[src/rtl/vending_pkg.sv]
// rtl/vending_pkg.sv - shared constants, coin codes and coin value lookup for the vending datapath
package vending_pkg;

    localparam int unsigned PRICE_DEFAULT = 100;
    localparam int unsigned MONEY_W       = 8;
    localparam int unsigned CHG_W         = 5;
    localparam int unsigned SALES_W       = 16;

    typedef enum logic [1:0] {
        COIN_5   = 2'b00,
        COIN_10  = 2'b01,
        COIN_25  = 2'b10,
        COIN_100 = 2'b11
    } coin_e;

    // Value in cents of a coin code.
    function automatic logic [MONEY_W-1:0] coin_value(input logic [1:0] code);
        logic [MONEY_W-1:0] val;
        case (code)
            COIN_5:   val = MONEY_W'(5);
            COIN_10:  val = MONEY_W'(10);
            COIN_25:  val = MONEY_W'(25);
            default:  val = MONEY_W'(100);
        endcase
        return val;
    endfunction

endpackage

[src/rtl/vending_if.sv]
// rtl/vending_if.sv - controller-facing signal bundle of the vending datapath
interface vending_if;
    import vending_pkg::*;

    logic                 coin_valid;
    logic [1:0]           coin_type;
    logic                 loadc;
    logic                 cen;
    logic                 mge100;
    logic                 ceq0;
    logic                 nickel_out;
    logic                 coin_reject;
    logic [MONEY_W-1:0]   money;
    logic [SALES_W-1:0]   sales_count;

    // Controller / stimulus side.
    modport master (
        output coin_valid, coin_type, loadc, cen,
        input  mge100, ceq0, nickel_out, coin_reject, money, sales_count
    );

    // Datapath side.
    modport slave (
        input  coin_valid, coin_type, loadc, cen,
        output mge100, ceq0, nickel_out, coin_reject, money, sales_count
    );
endinterface

[src/rtl/vending_change_ctr.sv]
// rtl/vending_change_ctr.sv - change counter in nickel units with load, decrement and pulse output
module vending_change_ctr
    import vending_pkg::*;
(
    input  logic             clk,
    input  logic             reset_n,
    input  logic             load_i,
    input  logic [CHG_W-1:0] load_val_i,
    input  logic             en_i,
    output logic             zero_o,
    output logic             nickel_o
);

    logic [CHG_W-1:0] cnt_q, cnt_d;
    logic             nickel_q, nickel_d;

    // Load wins over decrement; decrement only while non-zero so the counter never underflows.
    always_comb begin
        cnt_d    = cnt_q;
        nickel_d = 1'b0;
        if (load_i) begin
            cnt_d = load_val_i;
        end else if (en_i && (cnt_q != '0)) begin
            cnt_d    = cnt_q - CHG_W'(1);
            nickel_d = 1'b1;
        end
    end

    // State and pulse register; reset drops any change still owed.
    always_ff @(posedge clk or negedge reset_n) begin
        if (!reset_n) begin
            cnt_q    <= '0;
            nickel_q <= 1'b0;
        end else begin
            cnt_q    <= cnt_d;
            nickel_q <= nickel_d;
        end
    end

    assign zero_o   = (cnt_q == '0);
    assign nickel_o = nickel_q;

endmodule

[src/rtl/vending_datapath.sv]
// rtl/vending_datapath.sv - credit accumulator, sales counter and change dispenser
module vending_datapath
    import vending_pkg::*;
#(
    parameter int unsigned PRICE = PRICE_DEFAULT
) (
    input  logic      clk,
    input  logic      reset_n,
    vending_if.slave  bus
);

    localparam logic [MONEY_W-1:0] PRICE_M = MONEY_W'(PRICE);

    logic [MONEY_W-1:0] money_q, money_d;
    logic [SALES_W-1:0] sales_q, sales_d;
    logic               reject_q, reject_d;
    logic               coin_accept;
    logic               enough;
    logic [CHG_W-1:0]   change_val;

    assign enough      = (money_q >= PRICE_M);
    assign coin_accept = bus.coin_valid && !enough && !bus.loadc && !bus.cen;

    // Change owed in nickels; credit is capped at PRICE+95 so this stays within 0..19.
    assign change_val = enough ? CHG_W'((money_q - PRICE_M) / MONEY_W'(5)) : '0;

    // Next credit, sales count and reject flag.
    always_comb begin
        money_d  = money_q;
        sales_d  = sales_q;
        reject_d = bus.coin_valid && !coin_accept;
        if (bus.loadc) begin
            money_d = '0;
            if (sales_q != '1) begin
                sales_d = sales_q + SALES_W'(1);
            end
        end else if (coin_accept) begin
            money_d = money_q + coin_value(bus.coin_type);
        end
    end

    // Datapath registers.
    always_ff @(posedge clk or negedge reset_n) begin
        if (!reset_n) begin
            money_q  <= '0;
            sales_q  <= '0;
            reject_q <= 1'b0;
        end else begin
            money_q  <= money_d;
            sales_q  <= sales_d;
            reject_q <= reject_d;
        end
    end

    vending_change_ctr u_change_ctr (
        .clk        (clk),
        .reset_n    (reset_n),
        .load_i     (bus.loadc),
        .load_val_i (change_val),
        .en_i       (bus.cen),
        .zero_o     (bus.ceq0),
        .nickel_o   (bus.nickel_out)
    );

    assign bus.mge100      = enough;
    assign bus.money       = money_q;
    assign bus.sales_count = sales_q;
    assign bus.coin_reject = reject_q;

endmodule

[src/flat_wrapper.sv]
// flat-port wrapper written by rule: the top's interface ports become plain ports
module vending_datapath_flat import vending_pkg::*;
#(
    parameter int unsigned PRICE = PRICE_DEFAULT
)
  (clk, reset_n, bus_coin_valid, bus_coin_type, bus_loadc, bus_cen, bus_mge100, bus_ceq0, bus_nickel_out, bus_coin_reject, bus_money, bus_sales_count);
  vending_if bus_i ();
  input  logic clk;
  input  logic reset_n;
  input wire logic [$bits(bus_i.coin_valid)-1:0] bus_coin_valid;
  input wire logic [$bits(bus_i.coin_type)-1:0] bus_coin_type;
  input wire logic [$bits(bus_i.loadc)-1:0] bus_loadc;
  input wire logic [$bits(bus_i.cen)-1:0] bus_cen;
  output wire logic [$bits(bus_i.mge100)-1:0] bus_mge100;
  output wire logic [$bits(bus_i.ceq0)-1:0] bus_ceq0;
  output wire logic [$bits(bus_i.nickel_out)-1:0] bus_nickel_out;
  output wire logic [$bits(bus_i.coin_reject)-1:0] bus_coin_reject;
  output wire logic [$bits(bus_i.money)-1:0] bus_money;
  output wire logic [$bits(bus_i.sales_count)-1:0] bus_sales_count;
  assign bus_i.coin_valid = bus_coin_valid;
  assign bus_i.coin_type = bus_coin_type;
  assign bus_i.loadc = bus_loadc;
  assign bus_i.cen = bus_cen;
  assign bus_mge100 = bus_i.mge100;
  assign bus_ceq0 = bus_i.ceq0;
  assign bus_nickel_out = bus_i.nickel_out;
  assign bus_coin_reject = bus_i.coin_reject;
  assign bus_money = bus_i.money;
  assign bus_sales_count = bus_i.sales_count;
  vending_datapath #(.PRICE(PRICE)) u_core (.clk(clk), .reset_n(reset_n), .bus(bus_i));
endmodule
[config.mk]
export PLATFORM = asap7
export DESIGN_NAME = vending_datapath_flat
export DESIGN_NICKNAME = d
export VERILOG_FILES = /design/src/rtl/vending_pkg.sv /design/src/rtl/vending_if.sv /design/src/rtl/vending_change_ctr.sv /design/src/rtl/vending_datapath.sv /design/src/flat_wrapper.sv
export SDC_FILE = /design/constraint.sdc
export NUM_CORES = 1
export LEC_CHECK = 0
export BUFFER_PORTS_ARGS = -buffer_cell BUFx4_ASAP7_75t_R
export CORE_MARGIN = 1.5
export CORE_UTILIZATION = 24
export CORNER = BC
export DETAILED_ROUTE_END_ITERATION = 10
export PLACE_DENSITY_LB_ADDON = 0.3
export SYNTH_ARGS = -nofsm -noshare
export SYNTH_HDL_FRONTEND = slang
export SYNTH_SLANG_ARGS = --single-unit
[constraint.sdc]
# times in ps, capacitances in fF
create_clock -name clk -period 560 [get_ports clk]
set_clock_uncertainty 15 [all_clocks]
set_input_delay 112 -clock clk [delete_from_list [all_inputs] [get_ports clk]]
set_output_delay 112 -clock clk [all_outputs]
set_load 2 [all_outputs]
# Yosys cells after proc, flatten, opt, wreduce, memory -nomap -nowiden
# Cells that the tools add are included.
# classes
div	1
bitwise_logic	0
magnitude_cmp	1
eq_ne	3
reduce_logical	15
mux	10
shifts	0
mul	0
addsub	4
# ops
cell	count
8-bit two-way mux	4
7-bit case mux with 3 select lines	1
16-bit by 1-bit adder with 16-bit output, second input constant	1
16-bit inequality test, second input constant	1
5-bit two-way mux	3
8-bit adder	1
8-bit by 3-bit divider with 8-bit output, second input constant	1
8-bit by 7-bit greater-or-equal comparator with 1-bit output, second input constant	1
8-bit by 7-bit subtractor with 8-bit output, second input constant	1
1-bit logical AND	5
5-bit zero test	1
5-bit nonzero test	1
5-bit by 1-bit subtractor with 5-bit output, second input constant	1
1-bit zero test	4
2-bit nonzero test	2
2-bit by 1-bit == test with 1-bit output, second input constant	1
2-bit == test, second input constant	1
2-bit zero test	1
1-bit two-way mux	2
2-bit AND reduction	1
# totals
inputBits	7
rom_bits	0
ram_bits	0
reg_bits	31
latchBits	0
output_inout_bits	28
n_memories	0

# Longest topological paths before layout
# Gate-level depths: netlist of run 1.
# logic_depth
ltp_word	10
depth_mapped	12
ltp_nobuf	11

# Hierarchy
# From an unflattened synthesis of run 1, not the netlist that was laid out.
# hier_totals
cells_unflattened	274
hier_area_um2	35.546
# modules_own_cells
module	area_per_inst_um2	cells_per_inst	seq_area_each_um2	instances
vending_datapath	30.239	241	9.477	1
vending_change_ctr	5.307	33	2.274	1

# Worst setup path before layout of run 1
# No wires, ideal clock.
# synth_path
path_kind	input to register
startpoint	input bus_coin_type[0]
endpoint	register u_core.money_q[5] (netlist: u_core.bus.money[5])
path_stages	12
t_arrival_ps	339.0
path_slack_ps	191.1
cell_sequence	BUFx2 -> NAND2x1 -> OAI21x1 -> NOR2x1 -> FAx1 -> FAx1 -> INVx1 -> FAx1 -> INVx1 -> XNOR2x2 -> OR3x1 -> AND3x1
# synth_between
elab_chain_cells	7
word_cells_on_any_way	9
classes_between	add/sub: 1; eq/ne: 2; mux: 5; reduce/logical: 1
# synth_rtl
item	line_no	source
start, declared	flat_wrapper.sv:11	input wire logic [$bits(bus_i.coin_type)-1:0] bus_coin_type;
2-bit == test (tied with other cells)	vending_pkg.sv:19	case (code)
7-bit case mux with 3 select lines (*)	vending_pkg.sv:19	
8-bit two-way mux (*)	vending_datapath.sv:37	end else if (coin_accept) begin
8-bit two-way mux (*)	vending_datapath.sv:32	if (bus.loadc) begin
8-bit adder (*)	vending_datapath.sv:38	money_d = money_q + coin_value(bus.coin_type);
8-bit two-way mux (*)	vending_datapath.sv:37	
8-bit two-way mux (*)	vending_datapath.sv:32	
end signal, assigned	vending_datapath.sv:49	money_q <= money_d;
end, declared	vending_datapath.sv:14	logic [MONEY_W-1:0] money_q, money_d;
# Every way passes the cells marked *; elsewhere a longest branch is shown, timed or not. The select of a mux whose other input is x is not followed.
# A chain may end at the register's enable or synchronous reset.

# Worst setup path in the final report of run 1
# layout_path
startpoint	register u_core.money_q[2] (netlist: u_core.bus.money[2])
endpoint	register u_core.money_q[5] (netlist: u_core.bus.money[5])
# layout_between
elab_chain_cells	6
word_cells_on_any_way	9
classes_between	add/sub: 1; order compare: 1; mux: 2; reduce/logical: 5
# layout_rtl
item	line_no	source
8-bit by 7-bit greater-or-equal comparator with 1-bit output	vending_datapath.sv:21	assign enough = (money_q >= PRICE_M);
1-bit zero test	vending_datapath.sv:22	assign coin_accept = bus.coin_valid && !enough && !bus.loadc && !bus.cen;
1-bit logical AND (3 in a row)	vending_datapath.sv:22	
2-bit nonzero test (no source line)	-	
# Parallel ways exist; a longest one is shown, timed or not. The select of a mux whose other input is x is not followed.

==> results of run 1 <==
-- cell usage after synthesis (4+ instances only) --
cell,instances
AND4x1_ASAP7_75t_R,4
BUFx3_ASAP7_75t_R,7
OA211x2_ASAP7_75t_R,10
AO32x1_ASAP7_75t_R,5
BUFx2_ASAP7_75t_R,10
INVx1_ASAP7_75t_R,32
XNOR2x2_ASAP7_75t_R,18
AO221x1_ASAP7_75t_R,5
OAI21x1_ASAP7_75t_R,11
AOI21x1_ASAP7_75t_R,8
NAND2x1_ASAP7_75t_R,16
NOR2x1_ASAP7_75t_R,12
OR4x1_ASAP7_75t_R,11
BUFx6f_ASAP7_75t_R,4
OR3x1_ASAP7_75t_R,20
DFFASRHQNx1_ASAP7_75t_R,31
AO21x1_ASAP7_75t_R,21
AND2x2_ASAP7_75t_R,11
AND3x1_ASAP7_75t_R,22
OA21x2_ASAP7_75t_R,7
-- cells by family after synthesis --
logic type / after synthesis
xor+xnor: 21
fa+ha+maj: 5
compound gates: 76
flops: 31
buf+inv: 59
other cells: 1
simple gates: 106
-- how the worst max path moves through the flow --
stage | from | end
global placement | bus_coin_type[0] | u_core.bus.money[5]
detailed placement | bus_coin_type[0] | u_core.bus.money[5]
CTS | u_core.bus.money[2] | u_core.bus.money[5]
floorplan | bus_coin_type[0] | u_core.bus.money[5]
global route | u_core.bus.money[2] | u_core.bus.money[5]
finish | u_core.bus.money[2] | u_core.bus.money[5]
-- critical path, cell delays in order (launching register included) --
cell	delay, ps
DFFASRHQNx1_ASAP7_75t_R	94
INVx1_ASAP7_75t_R	73
FAx1_ASAP7_75t_R	37
FAx1_ASAP7_75t_R	35
INVx1_ASAP7_75t_R	19
FAx1_ASAP7_75t_R	21
INVx1_ASAP7_75t_R	18
XNOR2x2_ASAP7_75t_R	29
OAI21x1_ASAP7_75t_R	9
AND3x1_ASAP7_75t_R	19
-- power breakdown --
part / internal (mW) / switching [mW]
clock network: 0.0413 / 0.0283
registers: 0.0872 / 0.0251
logic: 0.0880 / 0.0667
-- sequential cells by signal, summed over array words and instances, names as in the netlist --
name and count:
u_core.bus.coin_reject 1, u_core.bus.sales_count 16, u_core.u_change_ctr.cnt_q 5, u_core.bus.money 8
u_core.u_change_ctr.nickel_o 1
-- cell type report --
| cell class | count | area share (%) |
|---|---|---|
| Tap cell | 92 | 6.01 |
| Inverter | 37 | 4.05 |
| Clock buffer | 7 | 2.06 |
| Sequential cell | 31 | 26.3 |
| Timing Repair Buffer | 34 | 7.77 |
| Multi-Input combinational cell | 208 | 50.8 |
| Tie cell | 31 | 3.04 |
-- layer usage --
| layer | GRT usage (%) | vias to the layer above |
|---|---|---|
| M7 | 0 | - |
| M6 | 0 | 0 |
| M5 | 0.797 | 0 |
| M4 | 1.31 | 24 |
| M3 | 7.79 | 155 |
| M2 | 9.79 | 1571 |
| M1 | - | 1097 |
-- stage by stage --
step / instances / util, %
5_1_grt: 440 / 28.6
3_3_place_gp: 433 / 28.0
2_1_floorplan: 329 / -
4_1_cts: 440 / 28.6
6_report: 440 / 28.6
3_5_place_dp: 433 / 28.0
==> flow_results.xml, run 1 <==
<?xml version="1.0" encoding="UTF-8"?>
<metrics>
  <group name="synth">
    <metric name="synthCells" unit="">299</metric>
    <metric name="dominant_combinational_cell_family_by_area_after_synthesis" unit="">simple AND/OR/NAND/NOR gates</metric>
    <metric name="synth-xor-area-share" unit="%">8.87</metric>
    <metric name="yosysTopAreaCell" unit="">DFFASRHQNx1_ASAP7_75t_R</metric>
    <metric name="post_synth_fa_ha_maj_area_fraction" unit="%">2.28</metric>
    <metric name="yosys.area_share.simple" unit="%">25.4</metric>
    <metric name="synth_seq_cells" unit="">31</metric>
    <metric name="compound_gate_fraction_of_synth_area" unit="%">22.6</metric>
    <metric name="ys_warn_count" unit="">1</metric>
    <metric name="synthTopCellsByArea" unit="">DFFASRHQNx1_ASAP7_75t_R, XNOR2x2_ASAP7_75t_R, AND3x1_ASAP7_75t_R, AO21x1_ASAP7_75t_R, OR3x1_ASAP7_75t_R</metric>
    <metric name="synthArstFlopShare" unit="%">100</metric>
    <metric name="post_synth.cell_area_avg" unit="um^2">0.128</metric>
    <metric name="syn-cell-area" unit="um^2">38.3</metric>
    <metric name="synth_seq_area_share" unit="%">30.7</metric>
    <metric name="synth.top_cell.area_share" unit="%">30.7</metric>
    <metric name="yosysUniqueCellTypes" unit="">40</metric>
    <metric name="yosys_most_used_dff" unit="">DFFASRHQNx1_ASAP7_75t_R</metric>
  </group>
  <group name="die">
    <metric name="die_x" unit="um">15.6</metric>
    <metric name="initial_core_util" unit="%">24.5</metric>
    <metric name="floorplan.core_area" unit="um^2">156</metric>
    <metric name="floorplan.die.height" unit="um">15.6</metric>
    <metric name="row_count" unit="">46</metric>
    <metric name="ios" unit="">35</metric>
    <metric name="design.die.area" unit="um^2">244</metric>
  </group>
  <group name="clock_network">
    <metric name="worst_skew_pair.late_latency" unit="ps">40</metric>
    <metric name="cts_sinks" unit="">31</metric>
    <metric name="postCtsSetupBuffers" unit="">0</metric>
    <metric name="path_clk_slew" unit="ps">15</metric>
    <metric name="tritoncts" unit="">done</metric>
    <metric name="cts_hold_repair.buffers" unit="">0</metric>
    <metric name="clock_path_buffers" unit="">2</metric>
    <metric name="cts-buffers-inserted" unit="">5</metric>
    <metric name="clockRootBuffer" unit="">BUFx4_ASAP7_75t_R</metric>
    <metric name="ctsHtreeMaxLevel" unit="">2</metric>
    <metric name="cts_resized" unit="">0</metric>
  </group>
  <group name="detailed_routing">
    <metric name="wire_per_inst" unit="um">1.86</metric>
    <metric name="drt-initial-drc-count" unit="">97</metric>
    <metric name="routed.top_layer" unit="">M5</metric>
    <metric name="m4WireLength" unit="um">66</metric>
    <metric name="detail_route.vias_per_cell" unit="">6.47</metric>
    <metric name="drtPass1Iterations" unit="">4</metric>
    <metric name="route.final.wire_length" unit="um">820</metric>
    <metric name="ant_nets" unit="">0</metric>
    <metric name="m3_wirelength" unit="um">390</metric>
    <metric name="drcViolationCount" unit="">0</metric>
    <metric name="vias" unit="">2847</metric>
    <metric name="wirelength_m2" unit="um">346</metric>
  </group>
  <group name="flow_run">
    <metric name="maxCapViolations" unit="">0</metric>
  </group>
  <group name="worst_setup_path">
    <metric name="critPathArrivalTime" unit="ps">399</metric>
    <metric name="timing.reg2reg.worst_path_depth" unit="">9</metric>
    <metric name="worst_ep_required_time" unit="ps">573</metric>
    <metric name="setup_crit_start_kind" unit="">flop</metric>
    <metric name="crit-reg2reg-launch" unit="">u_core.bus.money[2]</metric>
    <metric name="path_class" unit="">reg -&gt; reg</metric>
    <metric name="setup.reg_to_reg.worst_slack" unit="ps">174</metric>
    <metric name="path_max_fanout" unit="">20</metric>
    <metric name="critical_path.endpoint_type" unit="">flop</metric>
    <metric name="r2r_end" unit="">u_core.bus.money[5]</metric>
  </group>
  <group name="grt">
    <metric name="grt_first_pass_wirelength" unit="um">1310</metric>
    <metric name="maximum_number_of_pins_on_one_net_before_global_route_repair" unit="">32</metric>
    <metric name="number_of_global_route_vias_before_repair" unit="">2583</metric>
    <metric name="grtUsageTotal" unit="%">4.05</metric>
    <metric name="gr-total-overflow" unit="">0</metric>
  </group>
  <group name="timing">
    <metric name="timing.final.ws_setup" unit="ps">174</metric>
    <metric name="period_share" unit="%">68.9</metric>
    <metric name="timing.fmax" unit="MHz">2590</metric>
    <metric name="final_period_minus_worst_setup_slack" unit="ps">386</metric>
    <metric name="worstMarginPinSlew" unit="ps">178</metric>
    <metric name="finalSetupTns" unit="ps">0</metric>
    <metric name="grt_setup_unrepaired" unit="">false</metric>
    <metric name="report.final.hold_viol_count" unit="">0</metric>
    <metric name="final_max_slew_viol_count" unit="">0</metric>
    <metric name="setup-violations-final" unit="">0</metric>
    <metric name="fin_hold_ws" unit="ps">32.6</metric>
    <metric name="relSlewSlack" unit="%">44.2</metric>
  </group>
  <group name="place">
    <metric name="place_hpwl" unit="um">604</metric>
    <metric name="place.gp.congestion" unit="">0.526</metric>
    <metric name="placed_instance_area" unit="um^2">43.7</metric>
    <metric name="port_buffers" unit="">34</metric>
    <metric name="dp_slack" unit="ps">171</metric>
  </group>
  <group name="pwr">
    <metric name="power-per-cell-area" unit="mW/mm^2">7540</metric>
    <metric name="worst_ir_drop_vdd" unit="uV">1350</metric>
    <metric name="report.power.total" unit="mW">0.337</metric>
    <metric name="power_leakage" unit="nW">25.1</metric>
  </group>
  <group name="final_layout">
    <metric name="layout.cell_area.non_filler" unit="um^2">44.7</metric>
    <metric name="drive_above_1_share" unit="%">29.3</metric>
    <metric name="layout.filler_cells" unit="">740</metric>
    <metric name="antennaDiodeCount" unit="">0</metric>
    <metric name="mostFrequentLayoutCell" unit="">BUFx4_ASAP7_75t_R</metric>
    <metric name="commonest_non_fill_non_tap_cells_in_the_layout" unit="">BUFx4_ASAP7_75t_R, INVx1_ASAP7_75t_R, DFFASRHQNx1_ASAP7_75t_R, TIEHIx1_ASAP7_75t_R, AND3x1_ASAP7_75t_R</metric>
    <metric name="final_net_count" unit="">358</metric>
    <metric name="syn2layout_area_growth" unit="%">16.6</metric>
    <metric name="area.sequential" unit="um^2">11.8</metric>
    <metric name="multi_input_area" unit="um^2">22.7</metric>
  </group>
  <group name="min_path">
    <metric name="whs_endpoint" unit="">u_core.bus.sales_count[8]</metric>
    <metric name="whs_path_depth" unit="">2</metric>
    <metric name="min-delay-start" unit="">u_core.bus.sales_count[8]</metric>
    <metric name="min-delay-path-class" unit="">reg -&gt; reg</metric>
  </group>
  <group name="outcome">
    <metric name="status" unit="">finished clean</metric>
  </group>
</metrics>
No activity file was read; power rests on OpenSTA's default activity.
==> inputs of run 2 (changes only) <==
==> constraint.sdc (replaced) <==
# times in ps, capacitances in fF
create_clock -name clk -period 380 [get_ports clk]
set_clock_uncertainty 15 [all_clocks]
set_input_delay 76 -clock clk [delete_from_list [all_inputs] [get_ports clk]]
set_output_delay 76 -clock clk [all_outputs]
set_load 2 [all_outputs]
==> flow_results.xml, run 2 (same netlist as run 1, synthesis figures left out) <==
<?xml version="1.0" encoding="UTF-8"?>
<metrics>
  <group name="pwr">
    <metric name="power_leakage" unit="nW">26.4</metric>
    <metric name="power_switching" unit="mW">0.181</metric>
    <metric name="clockPowerShare" unit="%">21.2</metric>
    <metric name="power_frac_comb" unit="%">46.8</metric>
    <metric name="netSwitchingFraction" unit="%">36.1</metric>
    <metric name="sequentialPowerShare" unit="%">32.0</metric>
    <metric name="p_int" unit="mW">0.321</metric>
    <metric name="report.power.total" unit="mW">0.502</metric>
    <metric name="worst_ir_drop_vdd" unit="uV">2900</metric>
    <metric name="power-per-cell-area" unit="mW/mm^2">11000</metric>
  </group>
  <group name="timing">
    <metric name="grt_setup_unrepaired" unit="">false</metric>
    <metric name="final_period_minus_worst_setup_slack" unit="ps">318</metric>
    <metric name="final_max_slew_viol_count" unit="">0</metric>
    <metric name="finalSetupTns" unit="ps">0</metric>
    <metric name="period_share" unit="%">83.7</metric>
    <metric name="report.final.hold_viol_count" unit="">0</metric>
    <metric name="worstMarginPinSlew" unit="ps">115</metric>
    <metric name="relSlewSlack" unit="%">64.1</metric>
    <metric name="setup-violations-final" unit="">0</metric>
    <metric name="timing.fmax" unit="MHz">3150</metric>
  </group>
  <group name="clock_network">
    <metric name="ctsHtreeMaxLevel" unit="">2</metric>
    <metric name="worst_skew_pair.late_latency" unit="ps">41</metric>
    <metric name="clockRootBuffer" unit="">BUFx4_ASAP7_75t_R</metric>
    <metric name="cts_resized" unit="">0</metric>
    <metric name="postCtsSetupBuffers" unit="">0</metric>
    <metric name="path_clk_slew" unit="ps">15</metric>
    <metric name="cts_sinks" unit="">31</metric>
    <metric name="clock_path_buffers" unit="">2</metric>
    <metric name="cts-buffers-inserted" unit="">5</metric>
    <metric name="cts_hold_repair.buffers" unit="">0</metric>
    <metric name="tritoncts" unit="">done</metric>
  </group>
  <group name="detailed_routing">
    <metric name="vias" unit="">2899</metric>
    <metric name="ant_nets" unit="">0</metric>
    <metric name="drt-initial-drc-count" unit="">75</metric>
    <metric name="drtPass1Iterations" unit="">4</metric>
    <metric name="detail_route.vias_per_cell" unit="">6.44</metric>
    <metric name="drcViolationCount" unit="">0</metric>
    <metric name="route.final.wire_length" unit="um">846</metric>
    <metric name="wire_per_inst" unit="um">1.88</metric>
  </group>
  <group name="worst_setup_path">
    <metric name="r2r_end" unit="">u_core.bus.money[5]</metric>
    <metric name="critical_path.endpoint_type" unit="">flop</metric>
    <metric name="path_class" unit="">reg -&gt; reg</metric>
    <metric name="crit_family" unit="">adder cells</metric>
    <metric name="slowest_stage" unit="">DFFASRHQNx1_ASAP7_75t_R</metric>
    <metric name="crit-reg2reg-launch" unit="">u_core.bus.money[0]</metric>
    <metric name="worst_ep_required_time" unit="ps">392</metric>
    <metric name="setup.reg_to_reg.worst_slack" unit="ps">62</metric>
    <metric name="worst_path_cell_trace" unit="">INVx1 -&gt; OAI21x1 -&gt; NOR2x1 -&gt; FAx1 -&gt; FAx1 -&gt; INVx1 -&gt; FAx1 -&gt; INVx1 -&gt; XNOR2x2 -&gt; OAI21x1 -&gt; AND3x1</metric>
    <metric name="timing.critical_path.buf_inv" unit="">3</metric>
    <metric name="critPathArrivalTime" unit="ps">330</metric>
    <metric name="max_stage_delay" unit="ps">59</metric>
    <metric name="timing.reg2reg.worst_path_depth" unit="">11</metric>
    <metric name="setup_crit_start_kind" unit="">flop</metric>
    <metric name="path_max_fanout" unit="">5</metric>
  </group>
  <group name="grt">
    <metric name="maximum_number_of_pins_on_one_net_before_global_route_repair" unit="">32</metric>
    <metric name="gr-total-overflow" unit="">0</metric>
    <metric name="number_of_global_route_vias_before_repair" unit="">2624</metric>
    <metric name="grtUsageTotal" unit="%">4.25</metric>
    <metric name="grt_first_pass_wirelength" unit="um">1360</metric>
  </group>
  <group name="final_layout">
    <metric name="layout.cell_area.non_filler" unit="um^2">45.5</metric>
    <metric name="mostFrequentLayoutCell" unit="">BUFx4_ASAP7_75t_R</metric>
    <metric name="commonest_non_fill_non_tap_cells_in_the_layout" unit="">BUFx4_ASAP7_75t_R, INVx1_ASAP7_75t_R, DFFASRHQNx1_ASAP7_75t_R, TIEHIx1_ASAP7_75t_R, AND3x1_ASAP7_75t_R</metric>
    <metric name="drive_above_1_share" unit="%">31.3</metric>
    <metric name="syn2layout_area_growth" unit="%">18.8</metric>
    <metric name="final_core_utilization" unit="%">29.1</metric>
    <metric name="final_cells" unit="">450</metric>
    <metric name="final_net_count" unit="">367</metric>
    <metric name="largest_register_ffs" unit="">16</metric>
    <metric name="antennaDiodeCount" unit="">0</metric>
  </group>
  <group name="place">
    <metric name="port_buffers" unit="">34</metric>
    <metric name="dp_cells" unit="">442</metric>
    <metric name="placed_instance_area" unit="um^2">44.5</metric>
    <metric name="place_hpwl" unit="um">640</metric>
    <metric name="place.gp.congestion" unit="">0.534</metric>
  </group>
  <group name="die">
    <metric name="floorplan.die.height" unit="um">15.6</metric>
    <metric name="design.die.area" unit="um^2">244</metric>
    <metric name="floorplan.core_area" unit="um^2">156</metric>
    <metric name="row_count" unit="">46</metric>
    <metric name="ios" unit="">35</metric>
    <metric name="initial_core_util" unit="%">24.5</metric>
    <metric name="die_x" unit="um">15.6</metric>
  </group>
  <group name="flow_run">
    <metric name="maxCapViolations" unit="">0</metric>
  </group>
  <group name="min_path">
    <metric name="min-delay-path-class" unit="">in -&gt; async</metric>
  </group>
  <group name="outcome">
    <metric name="status" unit="">finished clean</metric>
  </group>
</metrics>
[run 2: cell types whose count changed in the layout (fill, tap and decap cells not counted)]
cell               delta
BUFx3_ASAP7_75t_R     +9
INVx3_ASAP7_75t_R     +1
[run 2: area by class of cell]
class	count	area, um^2
tie cells	31	1.36
well taps	92	2.68
clock inverters	1	0.0729
inverters	37	1.81
repair buffers	43	4.26
clock buffers	7	0.919
flip-flops and latches	31	11.8
multi-input cells	208	22.7
fillers	746	111
[run 2: metrics by stage]
step	hold slack (ps)	worst slack (ps)
floorplan	33.7	47.1
global placement	32.3	33.0
detailed placement	32.9	28.7
CTS	29.3	61.1
global route	28.7	47.6
finish	29.0	62.1
[run 2: worst max-delay path by stage]
stage,slack [ps],end,cells past startpoint,startpoint
global route,48,u_core.bus.money[5],11,u_core.bus.money[0]
global placement,33,u_core.bus.money[5],12,bus_coin_type[0]
floorplan,47,u_core.bus.money[5],12,bus_coin_type[0]
finish,62,u_core.bus.money[5],11,u_core.bus.money[0]
CTS,61,u_core.bus.money[5],11,u_core.bus.money[0]
detailed placement,29,u_core.bus.money[5],12,bus_coin_type[0]
[run 2: layer usage]
metal	up-vias	GRT usage (%)	wire, um
M7	-	0	0
M6	0	0	0
M5	0	0.581	12
M4	27	1.41	59
M3	122	8.33	406
M2	1634	10.3	367
M1	1116	-	-
[run 2: power by group through the flow]
| stage | combinational (mW) | clock [mW] | sequential [mW] |
|---|---|---|---|
| 2_1_floorplan | 0.183 | 0 | 0.157 |
| 3_3_place_gp | 0.235 | 0 | 0.163 |
| 3_5_place_dp | 0.237 | 0 | 0.163 |
| 4_1_cts | 0.237 | 0.109 | 0.161 |
| 5_1_grt | 0.248 | 0.114 | 0.163 |
| 6_report | 0.235 | 0.106 | 0.161 |
==> inputs of run 3 (changes only) <==
==> constraint.sdc (replaced) <==
# times in ps, capacitances in fF
create_clock -name clk -period 300 [get_ports clk]
set_clock_uncertainty 15 [all_clocks]
set_input_delay 60 -clock clk [delete_from_list [all_inputs] [get_ports clk]]
set_output_delay 60 -clock clk [all_outputs]
set_load 2 [all_outputs]
==> flow_results.xml, run 3 (same netlist as run 1, synthesis figures left out) <==
<?xml version="1.0" encoding="UTF-8"?>
<metrics>
  <group name="worst_setup_path">
    <metric name="worst_ep_required_time" unit="ps">311</metric>
    <metric name="setup.worst_path.start" unit="">u_core.bus.money[0]</metric>
    <metric name="path_max_fanout" unit="">3</metric>
    <metric name="crit-reg2reg-launch" unit="">u_core.bus.money[0]</metric>
    <metric name="max_stage_delay" unit="ps">43</metric>
    <metric name="path_class" unit="">reg -&gt; reg</metric>
    <metric name="worst_path_cell_trace" unit="">INVx1 -&gt; OAI21x1 -&gt; NOR2x1 -&gt; FAx1 -&gt; FAx1 -&gt; INVx1 -&gt; FAx1 -&gt; INVx1 -&gt; XNOR2x2 -&gt; OAI21x1 -&gt; AND3x1</metric>
    <metric name="slowest_stage" unit="">DFFASRHQNx1_ASAP7_75t_R</metric>
    <metric name="critPathArrivalTime" unit="ps">290</metric>
    <metric name="setup_crit_start_kind" unit="">flop</metric>
    <metric name="critical_path.endpoint_type" unit="">flop</metric>
  </group>
  <group name="grt">
    <metric name="gr-total-overflow" unit="">0</metric>
    <metric name="number_of_global_route_vias_before_repair" unit="">2742</metric>
    <metric name="maximum_number_of_pins_on_one_net_before_global_route_repair" unit="">32</metric>
    <metric name="grtUsageTotal" unit="%">4.19</metric>
    <metric name="grt_first_pass_wirelength" unit="um">1340</metric>
  </group>
  <group name="die">
    <metric name="floorplan.core_area" unit="um^2">156</metric>
    <metric name="row_count" unit="">46</metric>
    <metric name="floorplan.die.height" unit="um">15.6</metric>
    <metric name="initial_core_util" unit="%">24.5</metric>
    <metric name="design.die.area" unit="um^2">244</metric>
    <metric name="die_x" unit="um">15.6</metric>
    <metric name="ios" unit="">35</metric>
  </group>
  <group name="detailed_routing">
    <metric name="drtPass1Iterations" unit="">4</metric>
    <metric name="route.final.wire_length" unit="um">834</metric>
    <metric name="wire_per_inst" unit="um">1.82</metric>
    <metric name="drcViolationCount" unit="">0</metric>
    <metric name="vias" unit="">2942</metric>
    <metric name="drt-initial-drc-count" unit="">79</metric>
    <metric name="detail_route.vias_per_cell" unit="">6.41</metric>
    <metric name="ant_nets" unit="">0</metric>
  </group>
  <group name="timing">
    <metric name="relSlewSlack" unit="%">74.2</metric>
    <metric name="fin_hold_ws" unit="ps">11.6</metric>
    <metric name="final_period_minus_worst_setup_slack" unit="ps">279</metric>
    <metric name="report.final.hold_viol_count" unit="">0</metric>
    <metric name="grt_setup_unrepaired" unit="">false</metric>
    <metric name="period_share" unit="%">92.9</metric>
    <metric name="final_max_slew_viol_count" unit="">0</metric>
    <metric name="timing.fmax" unit="MHz">3590</metric>
    <metric name="worstMarginPinSlew" unit="ps">82.7</metric>
    <metric name="setup-violations-final" unit="">0</metric>
  </group>
  <group name="clock_network">
    <metric name="cts-buffers-inserted" unit="">5</metric>
    <metric name="clockRootBuffer" unit="">BUFx4_ASAP7_75t_R</metric>
    <metric name="cts_resized" unit="">0</metric>
    <metric name="cts_hold_repair.buffers" unit="">0</metric>
    <metric name="tritoncts" unit="">done</metric>
    <metric name="path_clk_slew" unit="ps">14</metric>
    <metric name="clock_path_buffers" unit="">2</metric>
    <metric name="postCtsSetupBuffers" unit="">0</metric>
    <metric name="ctsHtreeMaxLevel" unit="">2</metric>
    <metric name="cts_sinks" unit="">31</metric>
    <metric name="worst_skew_pair.late_latency" unit="ps">40</metric>
  </group>
  <group name="pwr">
    <metric name="power_leakage" unit="nW">28.0</metric>
    <metric name="worst_ir_drop_vdd" unit="uV">2340</metric>
    <metric name="report.power.total" unit="mW">0.634</metric>
    <metric name="power-per-cell-area" unit="mW/mm^2">13600</metric>
  </group>
  <group name="place">
    <metric name="place.gp.congestion" unit="">0.515</metric>
    <metric name="place_hpwl" unit="um">627</metric>
    <metric name="port_buffers" unit="">34</metric>
  </group>
  <group name="final_layout">
    <metric name="syn2layout_area_growth" unit="%">21.8</metric>
    <metric name="commonest_non_fill_non_tap_cells_in_the_layout" unit="">BUFx4_ASAP7_75t_R, INVx1_ASAP7_75t_R, DFFASRHQNx1_ASAP7_75t_R, TIEHIx1_ASAP7_75t_R, AND3x1_ASAP7_75t_R</metric>
    <metric name="drive_above_1_share" unit="%">33.2</metric>
    <metric name="mostFrequentLayoutCell" unit="">BUFx4_ASAP7_75t_R</metric>
    <metric name="final_net_count" unit="">377</metric>
    <metric name="area.sequential" unit="um^2">11.8</metric>
    <metric name="layout.filler_cells" unit="">768</metric>
    <metric name="multi_input_area" unit="um^2">22.7</metric>
    <metric name="largest_register_ffs" unit="">16</metric>
    <metric name="antennaDiodeCount" unit="">0</metric>
  </group>
  <group name="flow_run">
    <metric name="maxCapViolations" unit="">0</metric>
  </group>
  <group name="outcome">
    <metric name="status" unit="">finished clean</metric>
  </group>
  <group name="min_path">
    <metric name="min-delay-path-class" unit="">in -&gt; async</metric>
  </group>
</metrics>
[run 3: cell type report]
| cell class | instances | share of cell area (%) |
|---|---|---|
| flip-flops and latches | 31 | 25.2 |
| tie cells | 31 | 2.91 |
| inverters | 37 | 3.87 |
| multi-input cells | 208 | 48.7 |
| well taps | 92 | 5.75 |
| repair buffers | 53 | 11.6 |
| clock buffers | 7 | 1.97 |
[run 3: routing by layer]
layer / track usage [%] / wire length (um) / vias up
M1: - / - / 1138
M2: 10.0 / 347 / 1628
M3: 8.15 / 407 / 153
M4: 1.39 / 63 / 23
M5: 0.747 / 16 / 0
M6: 0 / 0 / 0
M7: 0 / 0 / -
[run 3: final timing paths]
kind / endpoint / slack, ps / cells past startpoint
hold / removal: u_core.bus.money[2] / 12 / 1
setup reg to reg: u_core.bus.money[5] / 21 / 11
min in group clk: u_core.bus.money[7] / 20 / 2
max in group asynchronous: u_core.bus.sales_count[7] / 238 / 1
hold reg to reg: u_core.bus.money[7] / 27 / 1
setup / recovery: u_core.bus.money[5] / 21 / 11
[run 3: critical path: cells and delay by family, from the launching register on]
family | cells | cell delay, ps
adder cells (fa/ha/maj) | 3 | 73
flip-flops | 1 | 43
AND/OR/NAND/NOR | 2 | 34
XOR/XNOR | 1 | 28
buffers and inverters | 3 | 47
AO/OA/AOI/OAI | 2 | 25
[run 3: metrics by stage]
step / util, % / worst slack (ps) / std cells / instance area (um^2) / TNS (ps)
after floorplan: - / -6.44 / 329 / 39.9 / -9.69
after global placement: 29.3 / 0.304 / 452 / 45.8 / 0
after detailed placement: 29.3 / -2.41 / 452 / 45.8 / -2.41
after CTS: 29.9 / 20.2 / 459 / 46.7 / 0
after global routing: 29.9 / 8.84 / 459 / 46.7 / 0
final: 29.9 / 21.2 / 459 / 46.7 / 0
[run 3: report_power, final]
group	internal, mW	switching [mW]
Clock	0.0770	0.0516
Sequential	0.163	0.0357
Combinational	0.169	0.138
Total	0.409	0.225
